$ cat config.mk
export PLATFORM = asap7
export DESIGN_NAME = logic_op_pipe
export DESIGN_NICKNAME = d
export VERILOG_FILES = /design/src/rtl/logic_op_pipe.sv
export SDC_FILE = /design/constraint.sdc
export NUM_CORES = 1
export LEC_CHECK = 0
export ABC_AREA = 1
export CORE_MARGIN = 1.2
export CORE_UTILIZATION = 35
export CORNER = TC
export CTS_BUF_LIST = BUFx16f_ASAP7_75t_R
export CTS_CLUSTER_SIZE = 20
export DETAILED_ROUTE_END_ITERATION = 16
export DONT_BUFFER_PORTS = 1
export PLACE_DENSITY = 0.62
export SLEW_MARGIN = 30
export SYNTH_ARGS = -nofsm -noshare
export SYNTH_HDL_FRONTEND = slang
export SYNTH_SLANG_ARGS = --single-unit
$ cat constraint.sdc
# times in ps, capacitances in fF
create_clock -name clock -period 470 [get_ports clock]
set_input_delay 23.5 -clock clock [delete_from_list [all_inputs] [get_ports clock]]
set_output_delay 23.5 -clock clock [all_outputs]
set_load 1 [all_outputs]
$ cat src/rtl/logic_op_pipe.sv
// Two-stage registered AND/OR/XOR/NOT unit with a zero flag and a consumed-result counter.
// Latency 2 edges from acceptance; out_ready stalls S2 then S1, and in_ready falls only when both are full.
module logic_op_pipe #(
    parameter int WIDTH     = 32,
    parameter int CNT_WIDTH = 16
) (
    input  logic                 clock,
    input  logic                 reset,
    input  logic                 in_valid,
    output logic                 in_ready,
    input  logic [WIDTH-1:0]     in_a,
    input  logic [WIDTH-1:0]     in_b,
    input  logic [1:0]           in_op,
    output logic                 out_valid,
    input  logic                 out_ready,
    output logic [WIDTH-1:0]     out_result,
    output logic                 out_zero,
    output logic [1:0]           out_op,
    output logic [CNT_WIDTH-1:0] op_count
);

    localparam logic [1:0] OP_AND = 2'b00;
    localparam logic [1:0] OP_OR  = 2'b01;
    localparam logic [1:0] OP_XOR = 2'b10;

    logic             s1_valid;
    logic [WIDTH-1:0] a1;
    logic [WIDTH-1:0] b1;
    logic [1:0]       op1;
    logic             s2_valid;

    logic             s2_free;
    logic             s1_adv;
    logic             in_fire;
    logic             out_fire;
    logic [WIDTH-1:0] f;

    assign s2_free   = !s2_valid || out_ready;
    assign s1_adv    = s1_valid && s2_free;
    assign in_ready  = !s1_valid || s2_free;
    assign in_fire   = in_valid && in_ready;
    assign out_fire  = s2_valid && out_ready;
    assign out_valid = s2_valid;

    always_comb begin
        f = '0;
        case (op1)
            OP_AND:  f = a1 & b1;
            OP_OR:   f = a1 | b1;
            OP_XOR:  f = a1 ^ b1;
            default: f = ~a1;
        endcase
    end

    // Operand registers carry no meaning while s1_valid is low, so they skip reset.
    always_ff @(posedge clock) begin
        if (in_fire) begin
            a1  <= in_a;
            b1  <= in_b;
            op1 <= in_op;
        end
    end

    always_ff @(posedge clock) begin
        if (reset) begin
            s1_valid   <= 1'b0;
            s2_valid   <= 1'b0;
            out_result <= '0;
            out_zero   <= 1'b0;
            out_op     <= 2'b00;
            op_count   <= '0;
        end else begin
            if (in_fire) begin
                s1_valid <= 1'b1;
            end else if (s1_adv) begin
                s1_valid <= 1'b0;
            end

            if (s1_adv) begin
                out_result <= f;
                out_zero   <= (f == '0);
                out_op     <= op1;
                s2_valid   <= 1'b1;
            end else if (out_fire) begin
                s2_valid <= 1'b0;
            end

            if (out_fire) begin
                op_count <= op_count + 1'b1;
            end
        end
    end

endmodule

==> summary.txt, run 1 <==
Power and ir drop
  – Leakage: 87.68 nW
  – Int Pwr: 0.6987 mW
  – Switch share: 0.2938
  – Clock power frac: 0.439
  – Comb power frac: 0.206
  – Sw Pwr: 0.2908 mW
  – Power per cell area: 9118 nW/um^2
  – Worst vdd ir: 4320 uV
  – Sequential power share: 0.355
  – Total power: 0.9896 mW

Clock network
  – H-Tree Depth: 4
  – CTS root buf: BUFx16f
  – Post-CTS sizing: 0
  – Num CTS Buffers: 17
  – Clk slew on worst S/H paths: 11 ps
  – Clk Latency, worst-skew pair: 64 ps
  – CTS Sinks: 119
  – TritonCTS clock tree: done
  – Cts hold-fix bufs: 163
  – Post-CTS Repair Setup Buffers: 0
  – Max clock buf depth: 2

Synth
  – Cell Area, Synth: 90.03 um^2
  – Average instance area after synthesis: 0.1290 um^2
  – Post-synthesis xor/xnor area fraction: 0.05846
  – Register bit total from synthesis: 119
  – Post-synthesis compound-gate area fraction: 0.2471
  – Syn. warnings: 1
  – Largest family of logic cells by synthesized area: compound AO/OA/AOI/OAI gates
  – Synth Instances: 698
  – Predominant post-synthesis flop cell: DFFHQNx1
  – Seq/Total Area, Yosys: 0.3854
  – Syn nets: 768
  – Area share of and/or/nand/nor cells after synthesis: 0.2049
  – FFs w/ async S/R, synth: 0
  – Adder-Cell Fraction of Synth Area: 0
  – Netlist cell types: 30

Route
  – Routed wire length per instance: 1.855 um
  – First drt pass iteration count: 4
  – Number of vias per cell: 6.150
  – Via Count: 6027
  – Initial DRC count: 108
  – Post-route ant nets: 0
  – Routed Wire Length: 1.818 mm
  – DRC Markers: 0

STA
  – Crit share post-route: 0.7877
  – Setup Skew: 11.08 ps
  – Hold_ws: -0.1851 ps
  – Fin crit period: 370.2 ps
  – TNS Setup: 0 ps
  – Worst-Margin Slew: 202.6 ps
  – Final hold violations: 2
  – Max-slew violation count: 0
  – Slew headroom: 0.3669
  – Setup-failing EPs final: 0
  – Fmax: 2701 MHz
  – RSZ-0062 raised after global routing: no
  – Setup WS post-layout: 99.78 ps

Floorplanning
  – Ports: 123
  – Cell Rows: 58
  – Die Width: 18.44 um
  – Initial Utilization: 0.3597
  – Core outline area: 250.3 um^2
  – Die ar.: 340.0 um^2
  – Die H: 18.44 um

Global route
  – Vias in the first global route: 5754
  – GRT Residual Overflow: 0
  – First-pass GRT wire length: 2.900 mm
  – Total track usage: 0.06592
  – Largest net degree at the start of global routing: 103

Critical path
  – Crit-path slowest cell: DFFHQNx1
  – Cell chain of the critical path: NOR2x1, AND2x2, INVx2, AND2x4, BUFx6f, BUFx24, NOR2x1, AO21x1, BUFx2
  – Cell mode on critical path: NOR2x1
  – Crit path max fanout: 54
  – Worst setup SP type: flop
  – Required time of the worst setup path: 523 ps
  – Slowest cell delay on critical path: 71 ps
  – Setup crit end kind: flop
  – Worst setup path class: reg -> reg
  – Worst Path Arrival: 423 ps
  – Worst r2r path cells: 9

Placement
  – Routability cong.: 0.5327
  – Final HPWL from detailed placement: 1.278 mm
  – Placed Cells: 781
  – # port buffers: 0
  – Setup WS pre-CTS: 145.4 ps

Status
  – Outcome: complete, but fails checks
  – Failing checks: hold timing

Cells and area
  – Final net count: 921
  – Final Non-Filler Cells: 980
  – Number of inserted diodes: 0
  – Most frequent cells in the layout: BUFx2 (166), DFFHQNx1 (117), AO21x1 (103)
  – Commonest non-fill, non-tap cell in the layout: BUFx2
  – Fraction of layout cells with a size suffix above 1: 0.2882
  – Area grow syn2layout: 20.55%

Flow run
  – Max-cap violation count: 0

Hold path
  – Hold path cells: 3
  – Hold WC Path Type: in -> reg
[kinds of logic (layout without fill, tap and decap cells)]
logic type,after synthesis,count (layout)
XOR/XNOR,31,31
buffers and inverters,135,301
flip-flops,119,119
AND/OR/NAND/NOR,196,196
AO/OA/AOI/OAI,217,217
[cell usage after synthesis (2+ instances only)]
cell type	instances	area, um^2
INVx1	90	3.937
NAND2x1	36	3.149
NOR2x2	4	0.5832
XOR2x1	20	3.499
NOR2x1	98	8.573
AO21x1	103	9.010
OAI21x1	37	4.316
DFFHQNx1	119	34.70
INVx2	5	0.2916
NAND3x1	5	0.8019
AND2x2	3	0.2624
BUFx2	22	1.604
AND3x1	33	2.887
AOI21x1	67	7.815
NAND2x2	4	0.5832
AND4x1	2	0.2041
BUFx12f	9	2.362
AND3x2	3	0.3062
XOR2x2	11	1.764
BUFx6f	7	1.021
NOR3x1	4	0.6415
OA21x2	8	0.8165
[power by group through the flow]
stage | combinational, mW | sequential, mW | clock, mW
2_1_floorplan | 0.171 | 0.355 | 0
3_3_place_gp | 0.169 | 0.359 | 0
3_5_place_dp | 0.170 | 0.358 | 0
4_1_cts | 0.203 | 0.352 | 0.440
5_1_grt | 0.215 | 0.352 | 0.451
6_report | 0.204 | 0.351 | 0.435
[metrics by stage]
stage	util	instance area (um^2)
after detailed placement	0.3556	89.01
after CTS	0.4310	107.9
after floorplan	-	90.03
after global routing	0.4336	108.5
final	0.4336	108.5
after global placement	0.3556	89.01
[routing by layer]
| metal | global-route usage | share of wire | routed length (um) |
|---|---|---|---|
| M2 | 0.1541 | 0.42 | 772 |
| M3 | 0.1159 | 0.43 | 782 |
| M4 | 0.03513 | 0.10 | 190 |
| M5 | 0.02081 | 0.040 | 72 |
| M6 | 0 | 0 | 0 |
| M7 | 0 | 0 | 0 |
[cell type report]
| cell class | instances | area, um^2 |
|---|---|---|
| Timing Repair Buffer | 173 | 13.18 |
| Multi-Input combinational cell | 444 | 45.96 |
| Fill cell | 1263 | 141.8 |
| Clock inverter | 14 | 1.210 |
| Sequential cell | 119 | 34.73 |
| Clock buffer | 18 | 5.774 |
| Tap cell | 116 | 3.383 |
| Inverter | 96 | 4.301 |
[sequential cells by signal, summed over array words and instances, names as in the netlist]
register    count
b1             32
op1             2
op_count       16
s1_valid        1
out_op          2
a1             32
out_result     32
out_zero        1
out_valid       1
[critical path, delay by kind of cell (launching register included)]
kind	cells	cell delay (ps)
AO/OA/AOI/OAI	1	25
buffers and inverters	4	112
flip-flops	1	71
AND/OR/NAND/NOR	4	109
[path summary, 6_finish.rpt]
path / startpoint / to / slack, ps
setup / recovery: out_valid / a1[17] / 100
hold / removal: in_b[8] / b1[8] / -0.2
setup reg to reg: out_valid / a1[17] / 100
hold reg to reg: op_count[14] / op_count[14] / 53
Note: power is estimated with default switching activity, not from simulation.
==> run 2: changes to the inputs <==
PLACE_DENSITY = 0.64   (was 0.62)
clock period = 297 ps   (was 470 ps; I/O delays follow)
==> run 2 against run 1 <==
  * The run now ends clean
  * Critical path depth rose by 1
  * Register-to-register slack got worse by 93 ps
  * Sequential power rose by 59%
==> summary.txt, run 2 (synthesis results as in run 1) <==
Clock network
  – CTS root buf: BUFx16f
  – TritonCTS clock tree: done
  – Clk slew on worst S/H paths: 11 ps (about the same)
  – Num CTS Buffers: 17 (unchanged)
  – Clk Latency, worst-skew pair: 63 ps (about the same)
  – Max clock buf depth: 2 (unchanged)
  – H-Tree Depth: 4 (unchanged)
  – CTS Sinks: 119 (unchanged)

STA
  – Fin crit period: 290.1 ps (-80.07 ps)
  – Worst-Margin Slew: 96.29 ps (-106.3 ps)
  – Fmax: 3447 MHz (+28%)
  – Max-slew violation count: 0 (unchanged)
  – RSZ-0062 raised after global routing: yes
  – Crit share post-route: 0.9769 (+0.1892)
  – Slew headroom: 0.6991 (+0.3322)
  – Setup-failing EPs final: 0 (unchanged)
  – Setup Skew: 9.855 ps (-1.229 ps)
  – Final hold violations: 0 (-2)
  – Setup WS post-layout: 6.854 ps (-92.93 ps)

Cells and area
  – Largest regs: a1 (32), b1 (32), out_result (32)
  – Number of inserted diodes: 0 (unchanged)
  – Commonest non-fill, non-tap cell in the layout: BUFx2
  – Final net count: 1054 (+14%)
  – Final core utilization: 0.4763 (+0.04270)
  – Most frequent cells in the layout: BUFx2 (285), DFFHQNx1 (117), AO21x1 (103)
  – Reg area: 34.73 um^2 (unchanged)
  – Fillers: 1236 (-2.1%)
  – Multi-input logic area: 45.96 um^2 (unchanged)
  – Area grow syn2layout: 32.42%
  – Fraction of layout cells with a size suffix above 1: 0.3811 (+0.09295)

Route
  – Post-route ant nets: 0 (unchanged)
  – Number of vias per cell: 6.030 (-2.0%)
  – DRC Markers: 0 (unchanged)
  – Initial DRC count: 125 (+16%)
  – First drt pass iteration count: 4 (unchanged)
  – Routed Wire Length: 1.942 mm (+6.8%)
  – Via Count: 6711 (+11%)
  – Routed wire length per instance: 1.745 um (-5.9%)

Global route
  – Layer with the highest usage: M2
  – GR Util M3: 0.1142 (-0.001659)
  – GR Layer Usage M2: 0.1601 (+0.005986)
  – GRT Residual Overflow: 0 (unchanged)
  – Total track usage: 0.06585 (-0.00007328)
  – Largest net degree at the start of global routing: 52 (-50%)
  – First-pass GRT wire length: 2.924 mm (+0.83%)
  – M4 Use GR: 0.03081 (-0.004321)
  – Vias in the first global route: 5958 (+3.5%)

Floorplanning
  – Die ar.: 340.0 um^2 (unchanged)
  – Ports: 123 (unchanged)
  – Initial Utilization: 0.3597 (unchanged)
  – Die H: 18.44 um (unchanged)
  – Cell Rows: 58 (unchanged)
  – Core outline area: 250.3 um^2 (unchanged)
  – Die Width: 18.44 um (unchanged)

Placement
  – Final HPWL from detailed placement: 1.324 mm (+3.7%)
  – Routability cong.: 0.5336 (+0.17%)
  – # port buffers: 0 (unchanged)
  – Setup WS pre-CTS: 10.97 ps (-134.4 ps)

Status
  – Outcome: finished, final reports clean

Power and ir drop
  – Power per cell area: 13780 nW/um^2 (+51%)
  – Sw Pwr: 0.4532 mW (+56%)
  – Clock power frac: 0.446 (+0.007)
  – Sequential power share: 0.339 (-0.016)
  – Int Pwr: 1.190 mW (+70%)
  – Worst vdd ir: 6434 uV (+49%)
  – Switch share: 0.2758 (-0.01804)
  – Comb power frac: 0.214 (+0.008)
  – Leakage: 101.7 nW (+16%)

Critical path
  – Crit path max fanout: 21 (-61%)
  – Worst Path Arrival: 339 ps (-84 ps)
  – Setup crit end kind: flop
  – Worst setup path class: reg -> reg
  – Required time of the worst setup path: 346 ps (-177 ps)
  – Reg-to-Reg Start: op1[1]
  – RR Endpoint: out_zero
  – Worst setup SP type: flop
  – R2r setup slk: 7 ps (-93 ps)
  – Worst r2r path cells: 10 (+1)

Hold path
  – Hold WC Path Type: in -> reg
  – Worst Hold Endpoint: s1_valid
  – Hold Path Origin: in_valid
  – Hold path cells: 3 (unchanged)

Flow run
  – Max-cap violation count: 0 (unchanged)
run 2: cell count changes in the layout (fill, tap and decap cells not counted), sizes merged:
cell / delta
INV: -3
BUF: +136
run 2: metal layers:
| metal | up-vias | wire length [um] |
|---|---|---|
| M1 | 2786 | - |
| M2 | 3563 | 812 |
| M3 | 291 | 874 |
| M4 | 71 | 181 |
| M5 | 0 | 73 |
| M6 | 0 | 0 |
| M7 | - | 0 |
run 2: worst max-delay path by stage:
stage,depth (start not counted),start,endpoint
finish,10,op1[1],out_zero
global route,10,op1[1],out_zero
CTS,10,op1[1],out_zero
detailed placement,10,op1[1],out_zero
global placement,10,op1[1],out_zero
floorplan,9,out_valid,op_count[13]
run 2: worst max-delay path: stages (launching register included):
cell      delay [ps]
DFFHQNx2          80
BUFx12f           32
OAI21x1           25
AND3x1            31
AOI21x1           16
NAND2x1           17
NOR2x1            15
NAND2x1           15
NOR2x1            16
NAND2x1           15
AOI21x1           10
run 2: cell type report:
type / instances / share of cell area
multi-input combinational: 444 / 0.3855
tap: 116 / 0.02837
timing repair buffer: 306 / 0.1960
clock buffer: 21 / 0.05650
sequential: 119 / 0.2913
clock inverter: 11 / 0.006237
inverter: 96 / 0.03608
run 2: timing repair:
action	CTS	global route
setup endpoints to repair	0	27
gates resized for setup	0	5
endpoints found under the hold margin	110	84
hold buffers	166	119
setup buffers	0	1
run 2: power by group through the flow:
| stage | sequential (mW) | combinational (mW) | clock [mW] |
|---|---|---|---|
| finish | 0.558 | 0.352 | 0.733 |
| global route | 0.560 | 0.372 | 0.758 |
| CTS | 0.558 | 0.322 | 0.739 |
| detailed placement | 0.568 | 0.273 | 0 |
| global placement | 0.568 | 0.271 | 0 |
| floorplan | 0.562 | 0.271 | 0 |
run 2: metrics by stage:
step | setup TNS [ps] | power (mW) | hold slack (ps) | cells | cell area [um^2]
after floorplan | 0 | 0.8328 | 23.05 | 698 | 90.03
after global placement | 0 | 0.8390 | 12.70 | 795 | 90.59
after detailed placement | 0 | 0.8412 | 14.23 | 795 | 90.59
after CTS | 0 | 1.618 | -40.71 | 993 | 110.2
after global routing | -4.616 | 1.690 | 0.2167 | 1113 | 119.2
final | 0 | 1.643 | 2.833 | 1113 | 119.2
